==> config.mk <==
export PLATFORM = ihp-sg13g2
export DESIGN_NAME = agu_arbiter_flat
export DESIGN_NICKNAME = d
export VERILOG_FILES = /design/src/rtl/agu_arbiter_if.sv /design/src/rtl/agu_arbiter.sv /design/src/flat_wrapper.sv
export SDC_FILE = /design/constraint.sdc
export NUM_CORES = 1
export LEC_CHECK = 0
export BUFFER_PORTS_ARGS = -buffer_cell sg13g2_buf_2
export CORE_AREA = 20 20 105 108
export CTS_CLUSTER_SIZE = 8
export DETAILED_ROUTE_END_ITERATION = 7
export DIE_AREA = 0 0 125 128
export GPL_ROUTABILITY_DRIVEN = 0
export PLACE_DENSITY = 0.91
export SYNTH_ARGS = -nofsm -noshare
export SYNTH_HDL_FRONTEND = slang
export SYNTH_SLANG_ARGS = --single-unit
==> constraint.sdc <==
create_clock -name clk -period 2.72 [get_ports clk]
set_clock_uncertainty 0.1 [all_clocks]
set_input_delay 0.272 -clock clk [delete_from_list [all_inputs] [get_ports clk]]
set_output_delay 0.272 -clock clk [all_outputs]
set_load 0.02 [all_outputs]
==> src/rtl/agu_arbiter_if.sv <==
// Shared packet types plus the bundle of request, issue and writeback
// signals between the reservation stations, the AGU and the arbiter.
package agu_arbiter_pkg;
  localparam int TAG_WIDTH = 4;

  typedef struct packed {
    logic [TAG_WIDTH-1:0] dest_tag;
    logic [3:0]           opcode;
    logic [15:0]          imm;
  } instruction_t;

  typedef struct packed {
    logic                 is_valid;
    logic [TAG_WIDTH-1:0] dest_tag;
    logic [31:0]          data;
  } writeback_packet_t;
endpackage

interface agu_arbiter_if;
  import agu_arbiter_pkg::*;

  // Handshake: a requester holds req high until its own result returns on
  // its agu_port; grant pulses for exactly the cycle the packet is issued.
  logic                 flush;
  logic                 cache_stall;
  logic [TAG_WIDTH-1:0] rob_head;
  logic                 ld_req;
  instruction_t         ld_pkt;
  logic                 ld_grant;
  logic                 st_req;
  instruction_t         st_pkt;
  logic                 st_grant;
  logic                 agu_stall;
  logic                 agu_issue_valid;
  instruction_t         agu_issue_pkt;
  writeback_packet_t    agu_result;
  writeback_packet_t    ld_agu_port;
  writeback_packet_t    st_agu_port;
  logic                 agu_busy;

  modport slave (
    input  flush, cache_stall, rob_head, ld_req, ld_pkt, st_req, st_pkt,
           agu_stall, agu_result,
    output ld_grant, st_grant, agu_issue_valid, agu_issue_pkt,
           ld_agu_port, st_agu_port, agu_busy
  );

  modport master (
    output flush, cache_stall, rob_head, ld_req, ld_pkt, st_req, st_pkt,
           agu_stall, agu_result,
    input  ld_grant, st_grant, agu_issue_valid, agu_issue_pkt,
           ld_agu_port, st_agu_port, agu_busy
  );
endinterface

==> src/rtl/agu_arbiter.sv <==
// Shares one AGU between the load and store reservation stations, tracks the
// owner of each in-flight op and routes results back, dropping flushed ones.
module agu_arbiter
  import agu_arbiter_pkg::*;
#(
  parameter int MAX_INFLIGHT = 2,
  parameter int CNT_W        = 2
) (
  input logic          clk,
  input logic          rst,
  agu_arbiter_if.slave bus
);

  // Owner FIFO is a shift register: bit 0 is the oldest op (0 = LD, 1 = ST).
  logic [MAX_INFLIGHT-1:0] fifo_q, fifo_d;
  logic [CNT_W-1:0]        occ_q, occ_d;
  logic [CNT_W-1:0]        drop_q, drop_d;
  logic                    busy_ld_q, busy_ld_d;
  logic                    busy_st_q, busy_st_d;
  logic                    rr_q, rr_d;

  logic             elig_ld, elig_st, hit_ld, hit_st;
  logic             res_v, pop, can_issue, grant, win_st;
  logic [CNT_W-1:0] occ_after_pop;

  always_comb begin
    elig_ld       = bus.ld_req & ~busy_ld_q;
    elig_st       = bus.st_req & ~busy_st_q;
    hit_ld        = elig_ld & (bus.ld_pkt.dest_tag == bus.rob_head);
    hit_st        = elig_st & (bus.st_pkt.dest_tag == bus.rob_head);
    res_v         = bus.agu_result.is_valid;
    pop           = res_v & ~bus.flush & (drop_q == '0) & (occ_q != '0);
    occ_after_pop = occ_q - CNT_W'(pop);
    can_issue     = ~bus.flush & ~bus.cache_stall & ~bus.agu_stall &
                    (drop_q == '0) & (occ_after_pop < CNT_W'(MAX_INFLIGHT));

    // The ROB-head match beats everything; a tie falls through to rr.
    if (hit_ld != hit_st)       win_st = hit_st;
    else if (elig_ld != elig_st) win_st = elig_st;
    else                         win_st = rr_q;
    grant = can_issue & (elig_ld | elig_st);

    bus.ld_grant        = grant & ~win_st;
    bus.st_grant        = grant & win_st;
    bus.agu_issue_valid = grant;
    bus.agu_issue_pkt   = '0;
    if (grant) bus.agu_issue_pkt = win_st ? bus.st_pkt : bus.ld_pkt;

    bus.ld_agu_port = '0;
    bus.st_agu_port = '0;
    if (pop) begin
      if (fifo_q[0]) bus.st_agu_port = bus.agu_result;
      else           bus.ld_agu_port = bus.agu_result;
    end
    bus.agu_busy = (occ_q != '0) | (drop_q != '0);
  end

  always_comb begin
    fifo_d    = fifo_q;
    occ_d     = occ_q;
    drop_d    = drop_q;
    busy_ld_d = busy_ld_q;
    busy_st_d = busy_st_q;
    rr_d      = rr_q;
    if (bus.flush) begin
      // Everything outstanding becomes a drop; a result landing now uses one up.
      fifo_d    = '0;
      occ_d     = '0;
      busy_ld_d = 1'b0;
      busy_st_d = 1'b0;
      drop_d    = drop_q + occ_q -
                  CNT_W'(res_v & ((drop_q != '0) | (occ_q != '0)));
    end else begin
      if (res_v && drop_q != '0) drop_d = drop_q - CNT_W'(1);
      if (pop) begin
        fifo_d = fifo_q >> 1;
        if (fifo_q[0]) busy_st_d = 1'b0;
        else           busy_ld_d = 1'b0;
      end
      if (grant) begin
        for (int i = 0; i < MAX_INFLIGHT; i++) begin
          if (occ_after_pop == CNT_W'(i)) fifo_d[i] = win_st;
        end
        if (win_st) busy_st_d = 1'b1;
        else        busy_ld_d = 1'b1;
        rr_d = ~win_st;
      end
      occ_d = occ_after_pop + CNT_W'(grant);
    end
  end

  always_ff @(posedge clk) begin
    if (rst) begin
      fifo_q    <= '0;
      occ_q     <= '0;
      drop_q    <= '0;
      busy_ld_q <= 1'b0;
      busy_st_q <= 1'b0;
      rr_q      <= 1'b0;
    end else begin
      fifo_q    <= fifo_d;
      occ_q     <= occ_d;
      drop_q    <= drop_d;
      busy_ld_q <= busy_ld_d;
      busy_st_q <= busy_st_d;
      rr_q      <= rr_d;
    end
  end

endmodule

==> src/flat_wrapper.sv <==
// flat-port wrapper written by rule: the top's interface ports become plain ports
module agu_arbiter_flat import agu_arbiter_pkg::*;
#(
  parameter int MAX_INFLIGHT = 2,
  parameter int CNT_W        = 2
)
  (clk, rst, bus_flush, bus_cache_stall, bus_rob_head, bus_ld_req, bus_ld_pkt, bus_st_req, bus_st_pkt, bus_agu_stall, bus_agu_result, bus_ld_grant, bus_st_grant, bus_agu_issue_valid, bus_agu_issue_pkt, bus_ld_agu_port, bus_st_agu_port, bus_agu_busy);
  agu_arbiter_if bus_i ();
  input logic clk;
  input logic rst;
  input wire logic [$bits(bus_i.flush)-1:0] bus_flush;
  input wire logic [$bits(bus_i.cache_stall)-1:0] bus_cache_stall;
  input wire logic [$bits(bus_i.rob_head)-1:0] bus_rob_head;
  input wire logic [$bits(bus_i.ld_req)-1:0] bus_ld_req;
  input wire logic [$bits(bus_i.ld_pkt)-1:0] bus_ld_pkt;
  input wire logic [$bits(bus_i.st_req)-1:0] bus_st_req;
  input wire logic [$bits(bus_i.st_pkt)-1:0] bus_st_pkt;
  input wire logic [$bits(bus_i.agu_stall)-1:0] bus_agu_stall;
  input wire logic [$bits(bus_i.agu_result)-1:0] bus_agu_result;
  output wire logic [$bits(bus_i.ld_grant)-1:0] bus_ld_grant;
  output wire logic [$bits(bus_i.st_grant)-1:0] bus_st_grant;
  output wire logic [$bits(bus_i.agu_issue_valid)-1:0] bus_agu_issue_valid;
  output wire logic [$bits(bus_i.agu_issue_pkt)-1:0] bus_agu_issue_pkt;
  output wire logic [$bits(bus_i.ld_agu_port)-1:0] bus_ld_agu_port;
  output wire logic [$bits(bus_i.st_agu_port)-1:0] bus_st_agu_port;
  output wire logic [$bits(bus_i.agu_busy)-1:0] bus_agu_busy;
  assign bus_i.flush = bus_flush;
  assign bus_i.cache_stall = bus_cache_stall;
  assign bus_i.rob_head = bus_rob_head;
  assign bus_i.ld_req = bus_ld_req;
  assign bus_i.ld_pkt = bus_ld_pkt;
  assign bus_i.st_req = bus_st_req;
  assign bus_i.st_pkt = bus_st_pkt;
  assign bus_i.agu_stall = bus_agu_stall;
  assign bus_i.agu_result = bus_agu_result;
  assign bus_ld_grant = bus_i.ld_grant;
  assign bus_st_grant = bus_i.st_grant;
  assign bus_agu_issue_valid = bus_i.agu_issue_valid;
  assign bus_agu_issue_pkt = bus_i.agu_issue_pkt;
  assign bus_ld_agu_port = bus_i.ld_agu_port;
  assign bus_st_agu_port = bus_i.st_agu_port;
  assign bus_agu_busy = bus_i.agu_busy;
  agu_arbiter #(.MAX_INFLIGHT(MAX_INFLIGHT), .CNT_W(CNT_W)) u_core (.clk(clk), .rst(rst), .bus(bus_i));
endmodule
# --- After elaboration in Yosys (flattened, before gate mapping) ---
# Index checks and enable logic that the tools add are counted.
totals:
  out_inout_bits: 102
  register_bits: 9
  in_bits: 96
  elab_cells: 71
classes:
  reduce_logical: 8
  n_eq_ne: 5
  n_bitwise: 24
  n_addsub: 5
  mux: 22
  n_lt_le_gt_ge: 1
ops:
  columns: ["op", "count"]
  rows:
  - ["2-to-1 mux 37 bit", 4]
  - ["2-to-1 mux 24 bit", 2]
  - ["AND 1 bit", 14]
  - ["2-to-1 mux 1 bit", 12]
  - ["== test 4 bit", 2]
  - ["2-to-1 mux 2 bit", 4]
  - ["NOT 1 bit", 6]
  - ["nonzero test 2 bit", 3]
  - ["zero test 2 bit", 2]
  - ["OR 1 bit", 3]
  - ["adder 2 x 1 -> 2 bit", 1]
  - ["adder 2 bit", 1]
  - ["AND 1 x 2 -> 2 bit", 1]
  - ["== test 2 x 1 -> 1 bit (second input constant)", 1]
  - ["less-than comparator 2 bit (second input constant)", 1]
  - ["!= test 1 bit", 2]
  - ["AND reduction 2 bit", 1]
  - ["OR reduction 2 bit", 1]
  - ["subtractor 2 x 1 -> 2 bit", 1]
  - ["subtractor 2 x 1 -> 2 bit (second input constant)", 1]
  - ["subtractor 2 bit", 1]
  - ["logical AND 1 bit", 1]

# --- Longest topological paths before layout ---
# Gate-level depths: netlist (run 1).
logic_depth:
  ltp_word: 9
  depth_mapped: 8
  ltp_nobuf: 6

# --- Worst setup path after synthesis (run 1) ---
# Ideal clock, no wire load.
synth_timing:
  kind: "input port to output port"
  start: "input port bus_st_pkt[22]"
  end: "output port bus_agu_issue_pkt[10]"
  required_ps: 2348
  n_path_buf: 1
  slack_ps: 1176
  t_arrival_ps: 1172
  cell_stages: 7
  path_cell_list: "xor2_1 > nor3_2 > nand4_1 > a21oi_2 > buf_8 > mux2_1 > and2_1"
synth_via:
  elab_chain_cells: 6
synth_rtl:
  columns: ["item", "line_no", "source"]
  rows:
  - ["from (decl)", "flat_wrapper.sv:17", "input wire logic [$bits(bus_i.st_pkt)-1:0] bus_st_pkt;"]
  - ["== test 4 bit (*)", "agu_arbiter.sv:30", "hit_st = elig_st & (bus.st_pkt.dest_tag == bus.rob_head);"]
  - ["AND 1 bit (*)", "agu_arbiter.sv:30", null]
  - ["!= test 1 bit", "agu_arbiter.sv:38", "if (hit_ld != hit_st) win_st = hit_st;"]
  - ["2-to-1 mux 1 bit (*)", "agu_arbiter.sv:38", null]
  - ["2-to-1 mux 24 bit (*) (2 in a row)", "agu_arbiter.sv:47", "if (grant) bus.agu_issue_pkt = win_st ? bus.st_pkt : bus.ld_pkt;"]
  - ["to (decl)", "flat_wrapper.sv:23", "output wire logic [$bits(bus_i.agu_issue_pkt)-1:0] bus_agu_issue_pkt;"]
# Mark *: on every way between the ends. The rest lies on a longest branch, timed or not.

# --- Final worst setup path (run 1) ---
layout_timing:
  start: "register u_core.drop_q[1]"
  end: "output port bus_st_agu_port[2]"
layout_via:
  elab_chain_cells: 4
layout_rtl:
  columns: ["item", "line_no", "source"]
  rows:
  - ["from (decl)", "agu_arbiter.sv:17", "logic [CNT_W-1:0] drop_q, drop_d;"]
  - ["from (signal assigned)", "agu_arbiter.sv:103", "drop_q <= drop_d;"]
  - ["zero test 2 bit", "agu_arbiter.sv:32", "pop = res_v & ~bus.flush & (drop_q == '0) & (occ_q != '0);"]
  - ["AND 1 bit (2 in a row)", "agu_arbiter.sv:32", null]
  - ["2-to-1 mux 37 bit", "agu_arbiter.sv:51", "if (pop) begin"]
  - ["to (decl)", "flat_wrapper.sv:25", "output wire logic [$bits(bus_i.st_agu_port)-1:0] bus_st_agu_port;"]
# Every way passes these cells.

==> run summary, run 1 <==
Slowest stage delay, CP: 0.25 ns
Buf/Inv on CP: 5
Mean Syn Cell Area: 11.8 um2
P_sw: 97.1 uW
Metal4 routed WL: 141 um
Clock buffer count from CTS: 3
H-tree depth: 1
Hold Fails Final Rpt: 0
Top delay family on crit path: simple AND/OR/NAND/NOR gates
Slew headroom: 91.4%
I/O pins: 198
Post-CTS resize count: 0
Yosys cell types: 29
Area of the multi-input gates: 2130 um2
Grt total ovfl: 0
CP startpoint: u_core.drop_q[1]
Nets: 563
Comb power frac: 35.2%
Flop pwr share: 46.1%
Count of pins over their slew limit: 0
Post-route DRC: 0
Arrival time worst endpoint: 1.71 ns
Diodes inserted: 0
Synth area leaders: and2_1 (27%), dfrbpq_1 (15%), mux2_1 (9.2%)
Cell area after layout: 4710 um2
Worst-path clk slew: 0.04 ns
CP dominant cell by count: buf_1
Filler cells: 408
WHS Endpoint: u_core.drop_q[0]
DP Wirelength: 10700 um
Setup tns final: 0 ns
Ys Warns: 1
Worst r2r src: u_core.busy_ld_q
Fin cells: 466
Fin util: 67.0%
Core ar.: 7030 um2
Largest fanout on the critical path: 8
Yosys reg bits: 9
CTS root buf: buf_4
Actual slew at the worst max-slew pin: 0.216 ns
Postcts setup bufs: 0
Crit path cell chain: nor3_2 > nand2_1 > nor2_1 > nand2_1 > inv_4 > buf_1 > buf_1 > buf_1 > and2_1 > buf_2
Sequential area share after synthesis: 15.0%
Slowest-stage cell, CP: dfrbpq_1
Share of cells above drive strength 1: 44.0%
Tot GR Track Use: 9.24%
DIE AREA: 16000 um2
Setup CP Type: flip-flop to output pin
Uppermost layer routed: Metal4
Post-synth top area cell: and2_1
Vias per cell: 4.94
Layout area overhead: 59.7%
DP Area: 4660 um2
Via Count: 2300
Metal3 wire length: 5000 um
Clock power share: 18.7%
ANT nets after route: 0
Startpoint types: flip-flop
Register area: 441 um2
TritonCTS clock tree: done
Die Y-Extent: 128 um
Clock buffer depth: 2
Crit. End Element: output pin
Pin count of the biggest net entering global routing: 9
RSZ-0062 raised after global routing: no
Initial antenna violation count: 0
R2R setup slack: 1.08 ns
Most frequent cells after synthesis: and2_1 (87), o21ai_1 (20), nand2_1 (18)
Die X: 125 um
Final wirelength: 11700 um
Worst Path Required: 2.35 ns
First-pass GRT wire length: 16300 um
PortBufs: 197
# placed instances: 462
Hold depth: 2
Sw Ratio: 24.7%
Status: completed
FP Rows: 22
Clock Latency Late Sink: 0.17 ns
Cell count after synthesis: 249
IR drop worst, VDD: 1.19 mV
Ys flop type: dfrbpq_1
Pwr Density: 83.6 nW/um2
N_taps: 0
Period utilization: 76.7%
Sink Count: 9
Hold_buf cts: 0
WL/cell: 25.2 um
Starting Density: 41.9%
Setup-failing EPs final: 0
Int Pwr: 296 uW
Initial DRT Pass Iterations: 4
Vias in the first global route: 2249
Min-delay src: rst
Top-count cell post-synth: and2_1
Max Freq: 0.479 GHz
Metal2 WL: 6610 um
Synth top area share: 26.8%
Pleak: 0.175 uW
RR Endpoint: u_core.rr_q
Max Cap Violations: 0
FF-to-FF path depth: 8
Max-fanout violation count: 0
Iteration-0 DRC Markers: 110
Hold WS: 0.143 ns
Fin crit period: 2.09 ns
Worst Hold Class: input port to flip-flop
Post-Syn Area: 2950 um2
==> placed cells by master, fill, tap and decap left out, types with 2 or more instances in the layout <==
cell,netlist,final
nand3_1,16,16
o21ai_1,20,20
xor2_1,5,5
xnor2_1,4,4
nor3_1,2,2
dfrbpq_1,9,9
a21o_1,2,2
nor2b_1,4,4
nor2_1,11,11
and2_1,87,87
or2_1,3,3
buf_2,4,197
inv_1,4,5
a22oi_1,3,3
a21oi_1,8,8
nand2b_1,6,6
buf_4,3,3
mux2_1,15,15
nor3_2,2,2
tiehi,1,9
nand4_1,3,3
buf_1,3,28
nand2_1,18,18
nand3b_1,2,2
==> power by group through the flow <==
stage	clock network (uW)	registers, uW	logic [uW]
after floorplan	0	183	76.8
after global placement	0	184	133
after detailed placement	0	184	138
after CTS	74.9	181	138
after global routing	79.6	181	150
final	73.4	182	139
==> per-layer routing <==
metal	vias up	GRT usage, %
Metal3	33	13.9
Metal4	0	0
Metal2	1029	24.5
Metal5	-	0
Metal1	1238	-
==> cells by family (layout without fill, tap and decap cells) <==
kind of cell | count (synthesis) | count (layout) | synth area share [%]
compound gates | 35 | 35 | 11.6
xor+xnor | 9 | 9 | 4.43
buf+inv | 25 | 234 | 12.6
flops | 9 | 9 | 15.0
mux | 15 | 15 | 9.24
other cells | 1 | 9 | 0.246
simple gates | 155 | 155 | 47.0
==> cell type report <==
| class | count | area share, % |
|---|---|---|
| inverters | 5 | 0.694 |
| repair buffers | 225 | 42.3 |
| flip-flops and latches | 9 | 9.37 |
| clock buffers | 3 | 0.925 |
| tie cells | 9 | 1.39 |
| clock inverters | 1 | 0.116 |
| multi-input cells | 214 | 45.2 |
==> worst max path at each step <==
stage / to / cells past startpoint
finish: bus_st_agu_port[2] / 10
global route: bus_st_agu_port[2] / 10
CTS: bus_st_agu_port[16] / 10
detailed placement: bus_st_agu_port[16] / 11
global placement: bus_ld_grant / 10
floorplan: bus_agu_issue_pkt[10] / 7
==> state kept, by name, summed over array words and instances (netlist names) <==
| register | cells |
|---|---|
| u_core.drop_q | 2 |
| u_core.busy_st_q | 1 |
| u_core.rr_q | 1 |
| u_core.fifo_q | 2 |
| u_core.occ_q | 2 |
| u_core.busy_ld_q | 1 |
==> stage by stage <==
step,setup slack [ns],power [uW]
final,0.634,394
after global routing,0.513,411
after CTS,0.636,394
after detailed placement,0.716,321
after global placement,0.769,317
after floorplan,1.18,260
(Power assumes the default switching activity.)
==> inputs of run 2 (changes only) <==
--- a/config.mk
+++ b/config.mk
@@ -6,12 +6,12 @@
 export NUM_CORES = 1
 export LEC_CHECK = 0
 export BUFFER_PORTS_ARGS = -buffer_cell sg13g2_buf_2
-export CORE_AREA = 20 20 105 108
+export CORE_AREA = 20 20 113 116
 export CTS_CLUSTER_SIZE = 8
 export DETAILED_ROUTE_END_ITERATION = 7
-export DIE_AREA = 0 0 125 128
+export DIE_AREA = 0 0 133 136
 export GPL_ROUTABILITY_DRIVEN = 0
-export PLACE_DENSITY = 0.91
+export PLACE_DENSITY = 0.81
 export SYNTH_ARGS = -nofsm -noshare
 export SYNTH_HDL_FRONTEND = slang
 export SYNTH_SLANG_ARGS = --single-unit
==> constraint.sdc (replaced) <==
create_clock -name clk -period 1.9 [get_ports clk]
set_clock_uncertainty 0.1 [all_clocks]
set_input_delay 0.19 -clock clk [delete_from_list [all_inputs] [get_ports clk]]
set_output_delay 0.19 -clock clk [all_outputs]
set_load 0.02 [all_outputs]
==> run 2 against run 1 <==
Critical path type unchanged. Sequential cell count unchanged. Register-to-register slack lost 0.42 ns. Final cell count up 1.1%. Largest power group unchanged. Count of clock-buffer cells in the layout is the same. Die area up 13%. Core utilization down 10 points.
==> run summary, run 2 (same netlist as run 1, synthesis figures left out) <==
Status: completed
Busiest layer in global routing: Metal2
Pwr Density: 120 nW/um2
WHS Endpoint: u_core.rr_q
Initial antenna violation count: 0
Setup CP Type: flip-flop to output pin
Min-delay src: rst
I/O pins: 198
FF-to-FF path depth: 7
Core ar.: 8400 um2
Slew headroom: 93.1%
Arrival time worst endpoint: 1.44 ns
Commonest non-fill, non-tap cell in the layout: buf_2
Vias per cell: 5.01
Crit. End Element: output pin
Die Y-Extent: 136 um
Max Freq: 0.579 GHz
Worst r2r src: u_core.busy_ld_q
Crit path cell chain: nand2b_1 > a21o_1 > nand4_1 > a21oi_2 > buf_1 > mux2_1 > and2_1 > buf_2
Grt total ovfl: 0
Setup-failing EPs final: 0
Fin crit period: 1.73 ns
Actual slew at the worst max-slew pin: 0.174 ns
Most frequent cells in the layout: buf_2 (201), and2_1 (87), buf_1 (27)
TritonCTS clock tree: done
Metal4 Use GR: 0%
Largest regs: u_core.drop_q x2, u_core.fifo_q x2, u_core.occ_q x2
WL/cell: 25.3 um
Clock buffer depth: 2
Die X: 133 um
Count of pins over their slew limit: 0
Slowest-stage cell, CP: dfrbpq_1
Pin count of the biggest net entering global routing: 9
Clock buffer count from CTS: 3
First-pass GRT wire length: 16500 um
R2R setup slack: 0.66 ns
Largest fanout on the critical path: 5
Diodes inserted: 0
Metal3 Use GR: 13.2%
Period utilization: 90.9%
Worst Hold Class: input port to flip-flop
Iteration-0 DRC Markers: 167
Setup tns final: 0 ns
Hold Fails Final Rpt: 0
Vias in the first global route: 2298
N_taps: 0
Startpoint types: flip-flop
Metal2 Usage GRT: 20.9%
Total Power: 575 uW
Sink Count: 9
Worst-path clk slew: 0.04 ns
ANT nets after route: 0
Buf/Inv on CP: 2
Share of cells above drive strength 1: 45.0%
Hold depth: 2
Hold_buf cts: 0
DP Wirelength: 10800 um
Clock Latency Late Sink: 0.17 ns
Initial DRT Pass Iterations: 4
IR drop worst, VDD: 1.52 mV
DIE AREA: 18100 um2
Worst Path Required: 1.61 ns
Final wirelength: 11900 um
RR Endpoint: u_core.rr_q
Pleak: 0.256 uW
Max-fanout violation count: 0
Nets: 568
Top delay family on crit path: simple AND/OR/NAND/NOR gates
Starting Density: 35.1%
Slowest stage delay, CP: 0.20 ns
FP Rows: 24
Max Cap Violations: 0
H-tree depth: 1
Post-route DRC: 0
RSZ-0062 raised after global routing: no
PortBufs: 197
CTS root buf: buf_4
Layout area overhead: 62.4%
Tot GR Track Use: 8.26%
Via Count: 2361
run 2: cell types whose count changed in the layout (fill, tap and decap cells not counted):
cell and delta:
nand2_1 -1, buf_1 -1, nand2_2 +1, buf_8 +2, buf_2 +4
run 2: per-stage QoR:
step	hold WS [ns]	setup WS [ns]	util (%)	cells	cell area, um2
2_1_floorplan	0.143	0.520	-	257	3000
3_3_place_gp	0.190	0.175	56.2	466	4720
3_5_place_dp	0.195	0.149	56.2	466	4720
4_1_cts	0.0640	0.0638	56.8	470	4770
5_1_grt	0.0687	0.00974	57.0	471	4790
6_report	0.0639	0.173	57.0	471	4790
run 2: worst max-delay path by stage:
stage                startpoint                    end  slack [ns]  depth (start not counted)
2_1_floorplan    bus_st_pkt[22]  bus_agu_issue_pkt[10]        0.52                          7
3_3_place_gp     bus_st_pkt[22]  bus_agu_issue_pkt[17]        0.18                         10
3_5_place_dp     bus_st_pkt[22]  bus_agu_issue_pkt[19]        0.15                         10
4_1_cts        u_core.busy_ld_q  bus_agu_issue_pkt[19]        0.06                          9
5_1_grt        u_core.drop_q[1]    bus_ld_agu_port[12]        0.01                          8
6_report       u_core.busy_ld_q   bus_agu_issue_pkt[7]        0.17                          8
run 2: area by class of cell:
class                           instances  area [um2]
Clock inverter                          1        5.44
Multi-Input combinational cell        214        2130
Clock buffer                            3        43.5
Timing Repair Buffer                  230        2070
Tie cell                                9        65.3
Sequential cell                         9         441
Fill cell                             504        3620
Inverter                                5        32.7
run 2: what timing repair did:
item	4_1_cts	5_1_grt
endpoints found under the setup margin	0	30
setup buffers	0	1
resized for setup	0	3
run 2: report_power, final:
part	switching, uW	internal [uW]
clock network	45.6	59.5
registers	1.04	259
logic	95.7	115
total	142	433
run 2: routing by layer:
metal	share of wire (%)	routed length (um)
Metal5	0.059	7
Metal4	1.5	179
Metal3	46	5520
Metal2	52	6210
==> inputs of run 3 (changes only) <==
--- a/config.mk
+++ b/config.mk
@@ -6,12 +6,14 @@
 export NUM_CORES = 1
 export LEC_CHECK = 0
 export BUFFER_PORTS_ARGS = -buffer_cell sg13g2_buf_2
-export CORE_AREA = 20 20 113 116
+export CELL_PAD_IN_SITES_DETAIL_PLACEMENT = 1
+export CELL_PAD_IN_SITES_GLOBAL_PLACEMENT = 1
+export CORE_AREA = 20 20 137 140
 export CTS_CLUSTER_SIZE = 8
 export DETAILED_ROUTE_END_ITERATION = 7
-export DIE_AREA = 0 0 133 136
+export DIE_AREA = 0 0 157 160
 export GPL_ROUTABILITY_DRIVEN = 0
-export PLACE_DENSITY = 0.81
+export PLACE_DENSITY = 0.79
 export SYNTH_ARGS = -nofsm -noshare
 export SYNTH_HDL_FRONTEND = slang
 export SYNTH_SLANG_ARGS = --single-unit
==> run 3 against run 2 <==
Core utilization down 22 points. Largest cell class unchanged. Routed wire length up 9.6%. Sequential power barely moved. Sequential share of layout area barely moved. Hold slack better by 0.0061 ns. Final cell count down 0.85%. Cell area fell by 0.46%. Critical path type unchanged.
==> run summary, run 3 (same netlist as run 1, synthesis figures left out) <==
Sink Count: 9
First-pass GRT wire length: 18500 um
Worst-path clk slew: 0.04 ns
IR drop worst, VDD: 1.76 mV
I/O pins: 198
Period utilization: 92.5%
Slew headroom: 92.3%
Die X: 157 um
Core ar.: 13700 um2
Status: completed
Metal2 WL: 7150 um
RSZ-0062 raised after global routing: no
Via Count: 2288
WL/cell: 28.0 um
Crit. End Element: output pin
ANT nets after route: 0
Count of pins over their slew limit: 0
Register area: 441 um2
Starting Density: 21.6%
CP dominant cell by count: buf_2
Startpoint types: flip-flop
Pwr Density: 120 nW/um2
Hold_buf cts: 0
Int Pwr: 433 uW
Max-fanout violation count: 0
Worst Path Required: 1.61 ns
Post-route DRC: 0
DIE AREA: 25100 um2
Most frequent cells in the layout: buf_2 (199), and2_1 (87), buf_1 (24)
N_taps: 0
Max Cap Violations: 0
Post-CTS resize count: 0
Tot GR Track Use: 6.56%
Top delay family on crit path: compound AO/OA/AOI/OAI gates
Flop pwr share: 45.5%
Postcts setup bufs: 0
Clock power share: 17.7%
Fin crit period: 1.76 ns
Clock buffer count from CTS: 3
Largest regs: u_core.drop_q x2, u_core.fifo_q x2, u_core.occ_q x2
Largest fanout on the critical path: 8
Area of the multi-input gates: 2140 um2
Pleak: 0.529 uW
Buf/Inv on CP: 3
Iteration-0 DRC Markers: 118
Arrival time worst endpoint: 1.47 ns
Actual slew at the worst max-slew pin: 0.193 ns
Crit path cell chain: nand2b_1 > a21o_1 > nand4_1 > a21oi_2 > buf_8 > buf_2 > nand3_1 > o21ai_1 > buf_2
Filler cells: 1129
Layout area overhead: 61.7%
Share of cells above drive strength 1: 45.4%
Slowest stage delay, CP: 0.21 ns
Setup CP Type: flip-flop to output pin
Grt total ovfl: 0
H-tree depth: 1
Comb power frac: 36.8%
Setup tns final: 0 ns
Worst Hold Class: input port to flip-flop
Final wirelength: 13100 um
P_sw: 138 uW
Total Power: 571 uW
Initial antenna violation count: 0
Metal4 routed WL: 170 um
FP Rows: 31
Vias in the first global route: 2443
Max Freq: 0.569 GHz
PortBufs: 197
Commonest non-fill, non-tap cell in the layout: buf_2
Clock buffer depth: 2
Sw Ratio: 24.2%
Hold Fails Final Rpt: 0
Initial DRT Pass Iterations: 4
Nets: 564
Pin count of the biggest net entering global routing: 9
TritonCTS clock tree: done
CTS root buf: buf_4
Vias per cell: 4.90
Slowest-stage cell, CP: a21oi_2
Metal3 wire length: 5750 um
Setup-failing EPs final: 0
DP Wirelength: 12000 um
Clock Latency Late Sink: 0.16 ns
Die Y-Extent: 160 um
Diodes inserted: 0
==> run 3: changes by cell type in the layout (fill, tap and decap cells not counted) <==
cell and delta:
nand2_2 +1, nand2_1 -1, buf_1 -3, buf_2 -2, buf_4 +1
==> run 3: cell type report <==
| type | count | area share, % |
|---|---|---|
| Inverter | 5 | 0.685 |
| Sequential cell | 9 | 9.25 |
| Multi-Input combinational cell | 214 | 44.8 |
| Clock inverter | 1 | 0.114 |
| Clock buffer | 3 | 0.914 |
| Tie cell | 9 | 1.37 |
| Timing Repair Buffer | 226 | 42.8 |
==> run 3: routing by layer <==
metal / vias up / part of all wire, % / global-route usage [%]
Metal1: 1241 / - / -
Metal2: 1018 / 55 / 17.2
Metal3: 29 / 44 / 9.81
Metal4: 0 / 1.3 / 0
Metal5: - / 0 / 0
==> run 3: metrics by stage <==
step                setup slack, ns  cell area [um2]  cells  util (%)  hold slack (ns)
floorplan                     0.520             3000    257         -            0.143
global placement              0.254             4710    463      34.4            0.198
detailed placement            0.207             4710    463      34.4            0.205
CTS                          0.0812             4760    467      34.8           0.0655
global route                 0.0173             4760    467      34.9           0.0723
finish                        0.142             4760    467      34.9           0.0700
==> run 3: path summary, 6_finish.rpt <==
kind                                  startpoint                    end  slack, ns  depth (start not counted)
worst max register to register  u_core.busy_ld_q            u_core.rr_q       0.48                          8
worst min register to register       u_core.rr_q            u_core.rr_q       0.21                          2
worst max-delay path            u_core.busy_ld_q  bus_agu_issue_pkt[19]       0.14                          9
worst min-delay path                         rst            u_core.rr_q       0.07                          2
==> run 3: power by group through the flow <==
| stage | Clock, uW | Sequential [uW] | Combinational, uW |
|---|---|---|---|
| finish | 101 | 260 | 210 |
| global route | 112 | 260 | 230 |
| global placement | 0 | 263 | 203 |
| detailed placement | 0 | 263 | 211 |
| CTS | 105 | 260 | 212 |
| floorplan | 0 | 262 | 110 |
